[src/rtl/axi_pc_pkg.sv]
// axi_pc_pkg: shared FSM state types and AXI4 request constants for the lite-to-AXI4 protocol converter.
package axi_pc_pkg;
   typedef enum logic [2:0] {W_IDLE, W_AW, W_W, W_B, W_RESP} wr_state_e;
   typedef enum logic [1:0] {R_IDLE, R_AR, R_R, R_RESP} rd_state_e;
   localparam logic [1:0] BURST_INCR = 2'b01;
   function automatic logic [2:0] axi_size(input int unsigned data_width);
      return 3'($clog2(data_width / 8));
   endfunction
endpackage

[src/rtl/axi_lite_to_axi_pc_wr.sv]
// axi_lite_to_axi_pc_wr: write path, collects lite AW and W in any order, then issues one AXI4 AW/W/B sequence.
module axi_lite_to_axi_pc_wr
   import axi_pc_pkg::*;
#(
   parameter int AXI_ADDR_WIDTH = 32,
   parameter int AXI_DATA_WIDTH = 64
) (
   input  logic                        Clk_CI,
   input  logic                        Rst_RBI,
   input  logic [AXI_ADDR_WIDTH-1:0]   lite_aw_addr,
   input  logic                        lite_aw_valid,
   output logic                        lite_aw_ready,
   input  logic [AXI_DATA_WIDTH-1:0]   lite_w_data,
   input  logic [AXI_DATA_WIDTH/8-1:0] lite_w_strb,
   input  logic                        lite_w_valid,
   output logic                        lite_w_ready,
   output logic [1:0]                  lite_b_resp,
   output logic                        lite_b_valid,
   input  logic                        lite_b_ready,
   output logic [AXI_ADDR_WIDTH-1:0]   axi_aw_addr,
   output logic                        axi_aw_valid,
   input  logic                        axi_aw_ready,
   output logic [AXI_DATA_WIDTH-1:0]   axi_w_data,
   output logic [AXI_DATA_WIDTH/8-1:0] axi_w_strb,
   output logic                        axi_w_valid,
   input  logic                        axi_w_ready,
   input  logic [1:0]                  axi_b_resp,
   input  logic                        axi_b_valid,
   output logic                        axi_b_ready
);
   wr_state_e                   state_q, state_d;
   logic                        aw_have_q, w_have_q, aw_fire, w_fire, go;
   logic [AXI_ADDR_WIDTH-1:0]   addr_q;
   logic [AXI_DATA_WIDTH-1:0]   data_q;
   logic [AXI_DATA_WIDTH/8-1:0] strb_q;
   logic [1:0]                  resp_q;
   assign lite_aw_ready = state_q == W_IDLE && !aw_have_q;
   assign lite_w_ready  = state_q == W_IDLE && !w_have_q;
   assign aw_fire       = lite_aw_valid && lite_aw_ready;
   assign w_fire        = lite_w_valid && lite_w_ready;
   // Leave idle on the edge where the second half arrives, not a cycle later.
   assign go            = state_q == W_IDLE && (aw_have_q || aw_fire) && (w_have_q || w_fire);
   always_ff @(posedge Clk_CI) begin
      if (!Rst_RBI) begin
         state_q   <= W_IDLE;
         aw_have_q <= 1'b0;
         w_have_q  <= 1'b0;
         addr_q    <= '0;
         data_q    <= '0;
         strb_q    <= '0;
         resp_q    <= '0;
      end else begin
         state_q   <= state_d;
         aw_have_q <= go ? 1'b0 : aw_have_q || aw_fire;
         w_have_q  <= go ? 1'b0 : w_have_q || w_fire;
         if (aw_fire) addr_q <= lite_aw_addr;
         if (w_fire) begin
            data_q <= lite_w_data;
            strb_q <= lite_w_strb;
         end
         if (state_q == W_B && axi_b_valid) resp_q <= axi_b_resp;
      end
   end
   always_comb begin
      state_d = state_q;
      unique case (state_q)
         W_IDLE:  if (go) state_d = W_AW;
         W_AW:    if (axi_aw_ready) state_d = W_W;
         W_W:     if (axi_w_ready) state_d = W_B;
         W_B:     if (axi_b_valid) state_d = W_RESP;
         W_RESP:  if (lite_b_ready) state_d = W_IDLE;
         default: state_d = W_IDLE;
      endcase
   end
   assign axi_aw_valid = state_q == W_AW;
   assign axi_w_valid  = state_q == W_W;
   assign axi_b_ready  = state_q == W_B;
   assign lite_b_valid = state_q == W_RESP;
   assign axi_aw_addr  = addr_q;
   assign axi_w_data   = data_q;
   assign axi_w_strb   = strb_q;
   assign lite_b_resp  = resp_q;
endmodule

[src/rtl/axi_lite_to_axi_pc.sv]
// axi_lite_to_axi_pc: AXI4-Lite responder to AXI4 initiator converter, one outstanding read and one outstanding write.
module axi_lite_to_axi_pc
   import axi_pc_pkg::*;
#(
   parameter int AXI_ADDR_WIDTH = 32,
   parameter int AXI_DATA_WIDTH = 64,
   parameter int AXI_ID_WIDTH   = 10,
   parameter int AXI_ID_VALUE   = 0
) (
   input  logic                        Clk_CI,
   input  logic                        Rst_RBI,
   input  logic [AXI_ADDR_WIDTH-1:0]   lite_aw_addr,
   input  logic                        lite_aw_valid,
   output logic                        lite_aw_ready,
   input  logic [AXI_DATA_WIDTH-1:0]   lite_w_data,
   input  logic [AXI_DATA_WIDTH/8-1:0] lite_w_strb,
   input  logic                        lite_w_valid,
   output logic                        lite_w_ready,
   output logic [1:0]                  lite_b_resp,
   output logic                        lite_b_valid,
   input  logic                        lite_b_ready,
   input  logic [AXI_ADDR_WIDTH-1:0]   lite_ar_addr,
   input  logic                        lite_ar_valid,
   output logic                        lite_ar_ready,
   output logic [AXI_DATA_WIDTH-1:0]   lite_r_data,
   output logic [1:0]                  lite_r_resp,
   output logic                        lite_r_valid,
   input  logic                        lite_r_ready,
   output logic [AXI_ID_WIDTH-1:0]     axi_aw_id,
   output logic [AXI_ADDR_WIDTH-1:0]   axi_aw_addr,
   output logic [7:0]                  axi_aw_len,
   output logic [2:0]                  axi_aw_size,
   output logic [1:0]                  axi_aw_burst,
   output logic                        axi_aw_lock,
   output logic [3:0]                  axi_aw_cache,
   output logic [2:0]                  axi_aw_prot,
   output logic [3:0]                  axi_aw_qos,
   output logic [3:0]                  axi_aw_region,
   output logic [5:0]                  axi_aw_atop,
   output logic                        axi_aw_user,
   output logic                        axi_aw_valid,
   input  logic                        axi_aw_ready,
   output logic [AXI_DATA_WIDTH-1:0]   axi_w_data,
   output logic [AXI_DATA_WIDTH/8-1:0] axi_w_strb,
   output logic                        axi_w_last,
   output logic                        axi_w_user,
   output logic                        axi_w_valid,
   input  logic                        axi_w_ready,
   input  logic [AXI_ID_WIDTH-1:0]     axi_b_id,
   input  logic [1:0]                  axi_b_resp,
   input  logic                        axi_b_valid,
   output logic                        axi_b_ready,
   output logic [AXI_ID_WIDTH-1:0]     axi_ar_id,
   output logic [AXI_ADDR_WIDTH-1:0]   axi_ar_addr,
   output logic [7:0]                  axi_ar_len,
   output logic [2:0]                  axi_ar_size,
   output logic [1:0]                  axi_ar_burst,
   output logic                        axi_ar_lock,
   output logic [3:0]                  axi_ar_cache,
   output logic [2:0]                  axi_ar_prot,
   output logic [3:0]                  axi_ar_qos,
   output logic [3:0]                  axi_ar_region,
   output logic                        axi_ar_user,
   output logic                        axi_ar_valid,
   input  logic                        axi_ar_ready,
   input  logic [AXI_ID_WIDTH-1:0]     axi_r_id,
   input  logic [AXI_DATA_WIDTH-1:0]   axi_r_data,
   input  logic [1:0]                  axi_r_resp,
   input  logic                        axi_r_last,
   input  logic                        axi_r_valid,
   output logic                        axi_r_ready
);
   localparam logic [2:0] SIZE = axi_size(AXI_DATA_WIDTH);
   localparam logic [AXI_ID_WIDTH-1:0] ID = AXI_ID_WIDTH'(AXI_ID_VALUE);
   rd_state_e                 rd_state_q, rd_state_d;
   logic [AXI_ADDR_WIDTH-1:0] ar_addr_q;
   logic [AXI_DATA_WIDTH-1:0] r_data_q;
   logic [1:0]                r_resp_q;
   logic                      unused_inputs;
   // Single-beat transfers with a fixed ID make these fields irrelevant.
   assign unused_inputs = ^{axi_b_id, axi_r_id, axi_r_last};
   assign {axi_aw_id, axi_aw_len, axi_aw_size, axi_aw_burst} = {ID, 8'd0, SIZE, BURST_INCR};
   assign {axi_aw_lock, axi_aw_cache, axi_aw_prot, axi_aw_qos, axi_aw_region, axi_aw_atop, axi_aw_user} = '0;
   assign {axi_ar_id, axi_ar_len, axi_ar_size, axi_ar_burst} = {ID, 8'd0, SIZE, BURST_INCR};
   assign {axi_ar_lock, axi_ar_cache, axi_ar_prot, axi_ar_qos, axi_ar_region, axi_ar_user} = '0;
   assign axi_w_last = 1'b1;
   assign axi_w_user = 1'b0;
   axi_lite_to_axi_pc_wr #(
      .AXI_ADDR_WIDTH(AXI_ADDR_WIDTH),
      .AXI_DATA_WIDTH(AXI_DATA_WIDTH)
   ) i_wr (
      .Clk_CI        (Clk_CI),
      .Rst_RBI       (Rst_RBI),
      .lite_aw_addr  (lite_aw_addr),
      .lite_aw_valid (lite_aw_valid),
      .lite_aw_ready (lite_aw_ready),
      .lite_w_data   (lite_w_data),
      .lite_w_strb   (lite_w_strb),
      .lite_w_valid  (lite_w_valid),
      .lite_w_ready  (lite_w_ready),
      .lite_b_resp   (lite_b_resp),
      .lite_b_valid  (lite_b_valid),
      .lite_b_ready  (lite_b_ready),
      .axi_aw_addr   (axi_aw_addr),
      .axi_aw_valid  (axi_aw_valid),
      .axi_aw_ready  (axi_aw_ready),
      .axi_w_data    (axi_w_data),
      .axi_w_strb    (axi_w_strb),
      .axi_w_valid   (axi_w_valid),
      .axi_w_ready   (axi_w_ready),
      .axi_b_resp    (axi_b_resp),
      .axi_b_valid   (axi_b_valid),
      .axi_b_ready   (axi_b_ready)
   );
   always_ff @(posedge Clk_CI) begin
      if (!Rst_RBI) begin
         rd_state_q <= R_IDLE;
         ar_addr_q  <= '0;
         r_data_q   <= '0;
         r_resp_q   <= '0;
      end else begin
         rd_state_q <= rd_state_d;
         if (rd_state_q == R_IDLE && lite_ar_valid) ar_addr_q <= lite_ar_addr;
         if (rd_state_q == R_R && axi_r_valid) begin
            r_data_q <= axi_r_data;
            r_resp_q <= axi_r_resp;
         end
      end
   end
   always_comb begin
      rd_state_d = rd_state_q;
      unique case (rd_state_q)
         R_IDLE:  if (lite_ar_valid) rd_state_d = R_AR;
         R_AR:    if (axi_ar_ready) rd_state_d = R_R;
         R_R:     if (axi_r_valid) rd_state_d = R_RESP;
         R_RESP:  if (lite_r_ready) rd_state_d = R_IDLE;
         default: rd_state_d = R_IDLE;
      endcase
   end
   assign lite_ar_ready = rd_state_q == R_IDLE;
   assign axi_ar_valid  = rd_state_q == R_AR;
   assign axi_r_ready   = rd_state_q == R_R;
   assign lite_r_valid  = rd_state_q == R_RESP;
   assign axi_ar_addr   = ar_addr_q;
   assign lite_r_data   = r_data_q;
   assign lite_r_resp   = r_resp_q;
endmodule

[config.mk]
export PLATFORM = ihp-sg13g2
export DESIGN_NAME = axi_lite_to_axi_pc
export DESIGN_NICKNAME = d
export VERILOG_FILES = /design/src/rtl/axi_pc_pkg.sv /design/src/rtl/axi_lite_to_axi_pc_wr.sv /design/src/rtl/axi_lite_to_axi_pc.sv
export SDC_FILE = /design/constraint.sdc
export NUM_CORES = 1
export LEC_CHECK = 0
export BUFFER_PORTS_ARGS = -buffer_cell sg13g2_buf_2
export CORE_ASPECT_RATIO = 1.5
export CORE_MARGIN = 20
export CORE_UTILIZATION = 35
export DETAILED_ROUTE_END_ITERATION = 16
export GPL_TIMING_DRIVEN = 1
export HOLD_SLACK_MARGIN = 0.05
export SYNTH_ARGS = -nofsm -noshare
export SYNTH_HDL_FRONTEND = slang
export SYNTH_SLANG_ARGS = --single-unit
[constraint.sdc]
create_clock -name Clk_CI -period 1.7 [get_ports Clk_CI]
set_input_delay 0.255 -clock Clk_CI [delete_from_list [all_inputs] [get_ports Clk_CI]]
set_output_delay 0.255 -clock Clk_CI [all_outputs]
set_load 0.03 [all_outputs]
**After elaboration in Yosys (flattened, before gate mapping)**

Cells that the tools add are included.

- Output and inout port bits: 302
- Word-level logic and storage cells: 57
- Bits in registers: 211
- Input bits: 237

- Eq/ne operators: 16
- Bitwise logic cells: 1
- Reductions and logical operators: 18
- Muxes and demuxes: 11

Operator list:

| cell | count |
|---|---|
| $mux W3 | 5 |
| $pmux W3 S5 | 1 |
| $ne A2 B1 Y1 const B | 6 |
| $logic_and A1 B1 Y1 | 9 |
| $mux W2 | 4 |
| $pmux W2 S4 | 1 |
| $eq A3 B2 Y1 const B | 2 |
| $ne A2 B2 Y1 const B | 3 |
| $reduce_and A5 Y1 | 1 |
| $eq A2 B2 Y1 const B | 2 |
| $reduce_and A4 Y1 | 1 |
| $eq A3 B1 Y1 const B | 1 |
| $eq A3 B3 Y1 const B | 1 |
| $logic_not A3 Y1 | 1 |
| $eq A2 B1 Y1 const B | 1 |
| $logic_not A1 Y1 | 2 |
| $logic_not A2 Y1 | 1 |
| $logic_or A1 B1 Y1 | 2 |
| $reduce_or A2 Y1 | 1 |
| $not A1 Y1 | 1 |

**Depth between registers and ports, before layout**

Gate-level depths: netlist of the first run.

- Depth after elaboration: 8
- Gate-level depth with buffers: 8
- Gate-level depth less buffers: 4

**Cells and area by module**

From an unflattened synthesis of the first run, not the netlist that was laid out.

- Cells, all modules: 937
- Area, all modules: 18006.1 um^2

By module, submodules not included:

| module | area an instance (um^2) | cells an instance | instances | sequential area each (um^2) |
|---|---|---|---|---|
| axi_lite_to_axi_pc_wr | 9271.6 | 392 | 1 | 5437.8 |
| axi_lite_to_axi_pc | 8734.5 | 545 | 1 | 4898.9 |

**Least setup slack after synthesis of the first run**

Ideal clock, no wire load.

- Path kind: reg2reg
- Start: register i_wr.state_q[2]
- End: register i_wr.data_q[62] (netlist: i_wr.axi_w_data[62])
- Clock period less this slack: 1.175 ns
- Slack: 0.525 ns
- Arrival: 1.058 ns
- Cell stages (with the launch flop): 8
- Library setup time: 0.117 ns
- Buffers on the path: 3
- Data required time: 1.583 ns
- Path through: dfrbpq_1 -> buf_16 -> nor3_2 -> nand3b_1 -> buf_8 -> buf_16 -> mux2_1 -> and2_1

- Word-level cells in the longest chain between the ends: 3

RTL lines:

| item | line | text |
|---|---|---|
| start: declaration | axi_lite_to_axi_pc_wr.sv:31 | `wr_state_e state_q, state_d;` |
| start signal: assignment | axi_lite_to_axi_pc_wr.sv:53 | `state_q <= state_d;` |
| $logic_not A3 Y1 | axi_lite_to_axi_pc_wr.sv:38 | `assign lite_w_ready = state_q == W_IDLE && !w_have_q;` |
| $logic_and A1 B1 Y1 | axi_lite_to_axi_pc_wr.sv:38 |  |
| $logic_and A1 B1 Y1 | axi_lite_to_axi_pc_wr.sv:40 | `assign w_fire = lite_w_valid && lite_w_ready;` |
| end signal: assignment | axi_lite_to_axi_pc_wr.sv:58 | `data_q <= lite_w_data;` |
| end: declaration | axi_lite_to_axi_pc_wr.sv:34 | `logic [AXI_DATA_WIDTH-1:0] data_q;` |

Every way passes these cells.
A chain may end at the register's enable or synchronous reset.

**Worst setup path after layout of the first run**

- Start: register rd_state_q[1]
- End: output port axi_r_ready

- Word-level cells in the longest chain between the ends: 1

RTL lines:

| item | line | text |
|---|---|---|
| start: declaration | axi_lite_to_axi_pc.sv:75 | `rd_state_e rd_state_q, rd_state_d;` |
| start signal: assignment | axi_lite_to_axi_pc.sv:122 | `rd_state_q <= rd_state_d;` |
| $eq A2 B2 Y1 | axi_lite_to_axi_pc.sv:142 | `assign axi_r_ready = rd_state_q == R_R;` |
| end: declaration | axi_lite_to_axi_pc.sv:71 | `output logic axi_r_ready` |

Every way passes these cells.

==> impl_metrics.toml, run 1 <==
[outcome]
status = "complete, no violations"

[sta]
max_freq_mhz = 655.4
slew_headroom_pct = 82.17
rsz0062_at_grt = "false"
worstMarginPinSlew_ns = 0.4472
finalHoldViolations = 0
drv_fanout = 0
setup_viol = 0
post-route-period-util_pct = 89.75
final_max_slew_viol_count = 0
fin_worst_skew_ns = 0.006986
final.setup.tns_ns = 0
min_period_ns = 1.526
worst_slack_ns = 0.1743

[synthesis]
yosys-top-cells-area = "dfrbpq_1, mux2_1, and2_1"
yosys-top-cells-count = "dfrbpq_1, buf_1, and2_1"
synth_area_um2 = 17880
synth_area_per_cell_um2 = 19.06
synth_top_area_share_pct = 57.81
synth-seq-area-share_pct = 57.81
synth-xor-area-share_pct = 0.08118
yosysTopAreaCell = "dfrbpq_1"
synth-seq-cells = 211
muxShareOfSynthArea_pct = 11.29
synth-main-ff-cell = "dfrbpq_1"
yosysMostFrequentCell = "dfrbpq_1"
ys_types = 25
synth_compound_area_share_pct = 5.459
synth-simple-area-share_pct = 16.24
syn_inst = 938
ys_warn_count = 1
synth_comb_area_leader = "simple AND/OR/NAND/NOR gates"

[clocking]
post-cts-setup-buffers = 0
cts_root_buffer = "buf_8"
path_clk_slew_ns = 0.03
hold_buffers = 0
clk_latency_ns = 0.31
cts_resized = 0
clock-sinks = 211
cts_tree = "done"
clk_path_buf_depth = 3
htreeDepth = 2
cts_made_buffers = 32

[detailed_routing]
drt_first_iter_violations = 280
drc_errors = 0
wl_per_cell_um = 28.00
vias = 7813
vias_per_cell = 4.721
drt-metal2-wl_mm = 22.26
wl_metal4_um = 402
antenna_left = 0
wl_metal3_mm = 23.63
drt-total-wl_mm = 46.34
dr.pass1.iters = 4

[pwr]
p_leak_nw = 1731
p_per_area_nw_per_um2 = 620.3
pwr-share-seq_pct = 50.7
power_switching_mw = 3.443
peakVddDrop_uv = 6757
combPwrFrac_pct = 22.3
pwr-share-clk_pct = 27.0
switching_share_pct = 22.46
intPower_mw = 11.88

[placed_design]
dp_hpwl_mm = 39.45
port_buffers = 429
pre_cts_ws_ns = 0.1745
routabilityCongestion = 0.6210
dpl_cell_area_um2 = 23280

[grt]
grt_overflow = 0
grt_max_degree = 9
grt.total_usage_pct = 8.365
antenna_found_initial = 0
grt_first_pass_wirelength_mm = 66.77
grt_pass1_vias = 8561

[floorplan]
tap_cells = 0
ios = 539
initial_core_util_pct = 35.64
row_count = 72
die-width_um = 224.6
fp.coreArea_um2 = 50160
die-area_um2 = 71140
chipHeight_um = 316.8

[cells_and_area]
register_area_um2 = 10340
synthToLayoutAreaGrowth_pct = 38.20
antennaDiodeCount = 0
final_area_um2 = 24710
layout.nets = 1892
multi_input_area_um2 = 5913
num-fill-cells = 2929
layout-drive-gt1-share_pct = 29.12

[critical_path]
path_class = "register to primary output"
required_ns = 1.44
cp_data_arrival_time_ns = 1.27
startpoint_type = "register"
cp_max_fo = 8
endpoint_kind = "primary output"

[flow_run]
cap_viol_max_count = 0

[worst_hold_path]
hp-class = "input port to register"
metrics by stage:
stage	instances	power, mW	util, %	hold slack, ns
4_1_cts	1655	15.44	49.26	0.09120
3_3_place_gp	1621	11.25	46.40	0.2835
6_report	1655	15.33	49.26	0.1205
2_1_floorplan	1235	10.53	-	0.2782
3_5_place_dp	1621	11.28	46.40	0.2877
5_1_grt	1655	15.90	49.26	0.08752
placed cells by master (no fill, tap or decap), types with 5 or more instances in the layout:
cell type	instances
buf_2	436
tiehi	218
dfrbpq_1	211
and2_1	115
mux2_1	108
buf_1	105
nand2_1	104
a21oi_1	101
nand3_1	99
tielo	81
buf_16	29
nor2b_1	7
buf_4	7
nor2_1	6
buf_8	6
o21ai_1	5
registers in the layout, indices dropped and copies added, names as in the netlist:
signal / flops
i_wr.w_have_q: 1
i_wr.state_q: 3
i_wr.aw_have_q: 1
lite_r_data: 64
i_wr.axi_w_data: 64
i_wr.axi_aw_addr: 32
axi_ar_addr: 32
lite_r_resp: 2
i_wr.axi_w_strb: 8
i_wr.lite_b_resp: 2
rd_state_q: 2
layer usage:
layer   GRT usage [%]  up-vias  part of all wire, %
Metal2          18.41     3389                   48
Metal3          15.17       61                   51
Metal4         0.1335        4                 0.87
Metal5        0.01449        -                0.097
Metal1              -     4359                    -
final cells by class:
cell class	count	area share, %
Clock buffer	34	5.800
Inverter	3	0.06608
Multi-Input combinational cell	559	23.93
Sequential cell	211	41.83
Tie cell	299	8.781
Timing Repair Buffer	549	19.60
logic make-up (layout without fill, tap and decap cells):
family,count (synthesis),in the layout
buffers and inverters,166,586
AO/OA/AOI/OAI,107,107
other,2,299
multiplexers,111,111
XOR/XNOR,1,1
AND/OR/NAND/NOR,340,340
flip-flops,211,211
worst paths after layout:
| check | start | end | slack (ns) | cells after the start |
|---|---|---|---|---|
| worst max-delay path | rd_state_q[1] | axi_r_ready | 0.17 | 4 |
| worst min register to register | axi_ar_addr[1] | axi_ar_addr[1] | 0.29 | 2 |
| worst min-delay path | axi_r_data[56] | lite_r_data[56] | 0.12 | 3 |
| worst max register to register | i_wr.state_q[2] | i_wr.axi_w_strb[7] | 0.21 | 6 |
critical path: stages (launching register included):
cell	delay, ns
dfrbpq_1	0.24
nor2b_1	0.16
buf_1	0.19
buf_1	0.20
buf_2	0.17
power groups by stage:
stage / clock network (mW) / registers [mW] / logic, mW
floorplan: 0 / 8.30 / 2.23
global route: 4.38 / 7.83 / 3.68
global placement: 0 / 7.84 / 3.41
finish: 4.13 / 7.78 / 3.42
detailed placement: 0 / 7.85 / 3.43
CTS: 4.21 / 7.79 / 3.44
No activity file was read; power rests on OpenSTA's default activity.
==> run 2, diff against run 1 <==
--- a/config.mk
+++ b/config.mk
@@ -8,10 +8,12 @@
 export BUFFER_PORTS_ARGS = -buffer_cell sg13g2_buf_2
 export CORE_ASPECT_RATIO = 1.5
 export CORE_MARGIN = 20
-export CORE_UTILIZATION = 35
+export CORE_UTILIZATION = 45
+export CTS_CLUSTER_SIZE = 6
 export DETAILED_ROUTE_END_ITERATION = 16
 export GPL_TIMING_DRIVEN = 1
 export HOLD_SLACK_MARGIN = 0.05
+export PLACE_DENSITY = 0.78
 export SYNTH_ARGS = -nofsm -noshare
 export SYNTH_HDL_FRONTEND = slang
 export SYNTH_SLANG_ARGS = --single-unit
==> impl_metrics.toml, run 2 (synthesis gave the netlist of run 1 again) <==
[worst_hold_path]
hp-start = "axi_r_data[25]"
hp-class = "input port to register"

[sta]
fin_worst_skew_ns = 0.004464
min_period_ns = 1.500
setup_viol = 0
final_max_slew_viol_count = 0
max_freq_mhz = 666.5
post-route-period-util_pct = 88.26
slew_headroom_pct = 87.67
worst_slack_ns = 0.1996
rsz0062_at_grt = "false"
finalHoldViolations = 0
drv_fanout = 0
worstMarginPinSlew_ns = 0.3093
final.setup.tns_ns = 0

[floorplan]
initial_core_util_pct = 46.28
fp.coreArea_um2 = 38640
tap_cells = 0
die-area_um2 = 57610
ios = 539
die-width_um = 202.8
row_count = 63
chipHeight_um = 284.1

[flow_run]
cap_viol_max_count = 0

[clocking]
clk_latency_ns = 0.30
cts_made_buffers = 45
htreeDepth = 3
hold_buffers = 0
cts_root_buffer = "buf_8"
cts_tree = "done"
path_clk_slew_ns = 0.02
cts_resized = 0
clock-sinks = 211
post-cts-setup-buffers = 0
clk_path_buf_depth = 3

[grt]
antenna_found_initial = 0
grt_pass1_vias = 8335
grt.total_usage_pct = 10.48
grt_first_pass_wirelength_mm = 66.67
grt_overflow = 0
grt_max_degree = 9

[detailed_routing]
vias = 7956
dr.pass1.iters = 4
vias_per_cell = 4.778
wl_per_cell_um = 28.12
antenna_left = 0
drt_first_iter_violations = 271
drc_errors = 0
drt-total-wl_mm = 46.83

[placed_design]
routabilityCongestion = 0.6690
pre_cts_ws_ns = 0.2052
port_buffers = 429
dp_hpwl_mm = 40.17

[pwr]
pwr-share-clk_pct = 32.6
intPower_mw = 12.96
p_per_area_nw_per_um2 = 657.8
pwr-share-seq_pct = 46.9
power_switching_mw = 3.635
peakVddDrop_uv = 17160
combPwrFrac_pct = 20.5
switching_share_pct = 21.90
p_leak_nw = 1022

[critical_path]
cp_slowest_stage_delay_ns = 0.30
path_class = "register to register"
cp_data_arrival_time_ns = 1.68
crit_start = "i_wr.state_q[2]"
crit_family = "simple AND/OR/NAND/NOR gates"
cp_max_fo = 7
crit_buf_inv = 2
crit_chain = "nor3_2 -> nand3b_1 -> buf_1 -> buf_1 -> mux2_1 -> and2_1"
required_ns = 1.88
endpoint_kind = "register"
cpMaxStageDelayCell = "nand3b_1"
startpoint_type = "register"
path_common_cell = "buf_1"
reg2reg_from = "i_wr.state_q[2]"

[cells_and_area]
layout_commonest_cell = "buf_2"
synthToLayoutAreaGrowth_pct = 41.13
antennaDiodeCount = 0
num-fill-cells = 1847
final_cell_mix = "buf_2, tiehi, dfrbpq_1"
layout-drive-gt1-share_pct = 29.55
layout.nets = 1898

[outcome]
status = "complete, no violations"
## run 2: final cells by class
cell class                 instances  area [um2]  share of cell area [%]
clock buffer                      49        2027                   8.031
timing repair buffer             542        4756                   18.85
multi-input combinational        559        5913                   23.43
tie                              299        2170                   8.599
clock inverter                     2       16.33                 0.06471
inverter                           3       16.33                 0.06471
sequential                       211       10340                   40.96
## run 2: final timing paths
path	end	slack, ns	cells after the start
worst max-delay path	i_wr.axi_w_data[54]	0.20	6
worst min-delay path	lite_r_data[25]	0.13	3
worst max register to register	i_wr.axi_w_data[54]	0.20	6
worst min register to register	lite_r_data[27]	0.29	2
## run 2: worst register-to-register path, stage delays in order (launching register included)
cell and delay, ns:
dfrbpq_1 0.24, nor3_2 0.20, nand3b_1 0.30, buf_1 0.21, buf_1 0.19, mux2_1 0.17, and2_1 0.08
## run 2: power by group through the flow
stage | Combinational, mW | Sequential [mW] | Clock (mW)
6_report | 3.40 | 7.79 | 5.41
4_1_cts | 3.39 | 7.80 | 5.47
2_1_floorplan | 2.23 | 8.30 | 0
5_1_grt | 3.62 | 7.85 | 5.66
3_3_place_gp | 3.34 | 7.83 | 0
3_5_place_dp | 3.38 | 7.85 | 0
## run 2: layer usage
metal	track usage (%)	wire, um	up-vias
Metal1	-	-	4378
Metal2	23.35	22560	3481
Metal3	18.86	23690	97
Metal4	0.09194	576	0
Metal5	0	0	-
## run 2: per-stage QoR
| stage | hold slack, ns | total power, mW | instances | area, um2 | util [%] |
|---|---|---|---|---|---|
| finish | 0.1298 | 16.60 | 1665 | 25230 | 65.31 |
| global route | 0.09769 | 17.13 | 1665 | 25230 | 65.31 |
| CTS | 0.09983 | 16.66 | 1665 | 25230 | 65.31 |
| detailed placement | 0.2897 | 11.23 | 1614 | 23190 | 60.03 |
| global placement | 0.2844 | 11.18 | 1614 | 23190 | 60.03 |
| floorplan | 0.2782 | 10.53 | 1235 | 20040 | - |
==> run 3, diff against run 2 <==
==> constraint.sdc (replaced) <==
create_clock -name Clk_CI -period 1.7 [get_ports Clk_CI]
set_input_delay 0.085 -clock Clk_CI [delete_from_list [all_inputs] [get_ports Clk_CI]]
set_output_delay 0.085 -clock Clk_CI [all_outputs]
set_load 0.03 [all_outputs]
==> impl_metrics.toml, run 3 (synthesis gave the netlist of run 1 again) <==
[outcome]
status = "complete, no violations"

[detailed_routing]
wl_per_cell_um = 33.49
dr.pass1.iters = 4
drt_first_iter_violations = 792
vias_per_cell = 5.435
drc_errors = 0
antenna_left = 0
drt-total-wl_mm = 62.62
vias = 10160

[grt]
grt_overflow = 0
grt_pass1_vias = 10390
grt_first_pass_wirelength_mm = 88.19
grt_max_degree = 9
grt.total_usage_pct = 13.79
antenna_found_initial = 0

[sta]
max_freq_mhz = 613.1
min_period_ns = 1.631
slew_headroom_pct = 86.93
fin_worst_skew_ns = 0.009263
final.setup.tns_ns = 0
worstMarginPinSlew_ns = 0.3277
rsz0062_at_grt = "false"
finalHoldViolations = 0
setup_viol = 0
drv_fanout = 0
worst_slack_ns = 0.06885
post-route-period-util_pct = 95.95
final_max_slew_viol_count = 0

[clocking]
htreeDepth = 3
clock-sinks = 211
cts_tree = "done"
path_clk_slew_ns = 0.02
clk_latency_ns = 0.30
cts_root_buffer = "buf_8"
cts_made_buffers = 45
post-cts-setup-buffers = 0
clk_path_buf_depth = 3

[critical_path]
crit_family = "buffers and inverters"
crit_start = "rd_state_q[1]"
required_ns = 1.85
r2r_cells = 7
reg2reg_from = "rd_state_q[1]"
cp_data_arrival_time_ns = 1.78
cpMaxStageDelayCell = "dlygate4sd3_1"
path_class = "register to register"
cp_slowest_stage_delay_ns = 0.42
crit_cells = 7
endpoint_kind = "register"
reg2reg_setup_slack_ns = 0.07
startpoint_type = "register"
crit_buf_inv = 4
crit_chain = "nor2b_2 -> buf_1 -> buf_2 -> buf_4 -> nand3_1 -> dlygate4sd3_1 -> a21oi_1"
r2r-end = "lite_r_data[52]"
cp-endpoint = "lite_r_data[52]"
cp_max_fo = 8

[pwr]
peakVddDrop_uv = 11900
p_leak_nw = 932.0
p_per_area_nw_per_um2 = 599.0

[placed_design]
pre_cts_ws_ns = 0.2619
place_inst = 1611
port_buffers = 429
dpl_cell_area_um2 = 23150
dp_hpwl_mm = 39.75
routabilityCongestion = 0.6706

[floorplan]
chipHeight_um = 284.1
die-area_um2 = 57610
die-width_um = 202.8
ios = 539
initial_core_util_pct = 46.28
fp.coreArea_um2 = 38640
row_count = 63
tap_cells = 0

[cells_and_area]
final_cell_mix = "buf_2, tiehi, dfrbpq_1"
register_area_um2 = 10340
final_cells = 1870
layout.nets = 2103
layout-drive-gt1-share_pct = 26.58
multi_input_area_um2 = 5917
final_area_um2 = 28600
layout_commonest_cell = "buf_2"
synthToLayoutAreaGrowth_pct = 59.97
num-fill-cells = 1395
antennaDiodeCount = 0
final_core_util_pct = 74.03

[worst_hold_path]
hp-class = "input port to register"

[flow_run]
cap_viol_max_count = 0
-- run 3: cell types whose count changed in the layout (fill, tap and decap cells not counted), sizes merged --
cell | before | now
dlygate4sd3 | 0 | 208
buf | 591 | 588
-- run 3: routing by layer --
metal,vias to the layer above,GRT usage (%),routed length (um)
Metal1,4779,-,-
Metal2,4815,33.44,30150
Metal4,12,1.234,4132
Metal5,-,0.04213,139
Metal3,558,21.81,28200
-- run 3: through the flow --
| stage | hold WS (ns) | power [mW] |
|---|---|---|
| 2_1_floorplan | 0.1943 | 10.53 |
| 4_1_cts | 0.05002 | 16.94 |
| 5_1_grt | 0.05120 | 17.59 |
| 6_report | 0.07007 | 17.13 |
| 3_5_place_dp | 0.2645 | 11.21 |
| 3_3_place_gp | 0.2587 | 11.15 |
-- run 3: where the power goes --
group / total (mW) / internal [mW] / switching [mW]
clock network: 5.47 / 3.79 / 1.67
logic: 3.84 / 1.85 / 2.00
registers: 7.82 / 7.56 / 0.257
-- run 3: area by class of cell --
| class | count | area share [%] |
|---|---|---|
| clock inverters | 2 | 0.05709 |
| flip-flops and latches | 211 | 36.14 |
| inverters | 3 | 0.05709 |
| repair buffers | 747 | 28.39 |
| multi-input cells | 559 | 20.69 |
| clock buffers | 49 | 7.085 |
| tie cells | 299 | 7.586 |
-- run 3: how the worst min path moves through the flow --
stage,start,to,slack (ns),depth (start not counted)
2_1_floorplan,lite_ar_addr[0],axi_ar_addr[0],0.19,2
3_3_place_gp,lite_ar_addr[7],axi_ar_addr[7],0.26,3
3_5_place_dp,axi_r_data[30],lite_r_data[30],0.26,3
4_1_cts,lite_w_strb[0],i_wr.axi_w_strb[0],0.05,3
5_1_grt,lite_w_data[32],i_wr.axi_w_data[32],0.05,3
6_report,axi_ar_ready,rd_state_q[1],0.07,4
-- run 3: worst min-delay path, stage by stage --
cell and delay [ns]:
buf_2 0.06, nand2_1 0.05, o21ai_1 0.06, and2_1 0.08
-- run 3: timing repair --
item | CTS | global route
hold buffers | 203 | 5
gates resized for setup | 0 | 4
hold endpoints to repair | 197 | 5
setup endpoints to repair | 0 | 1
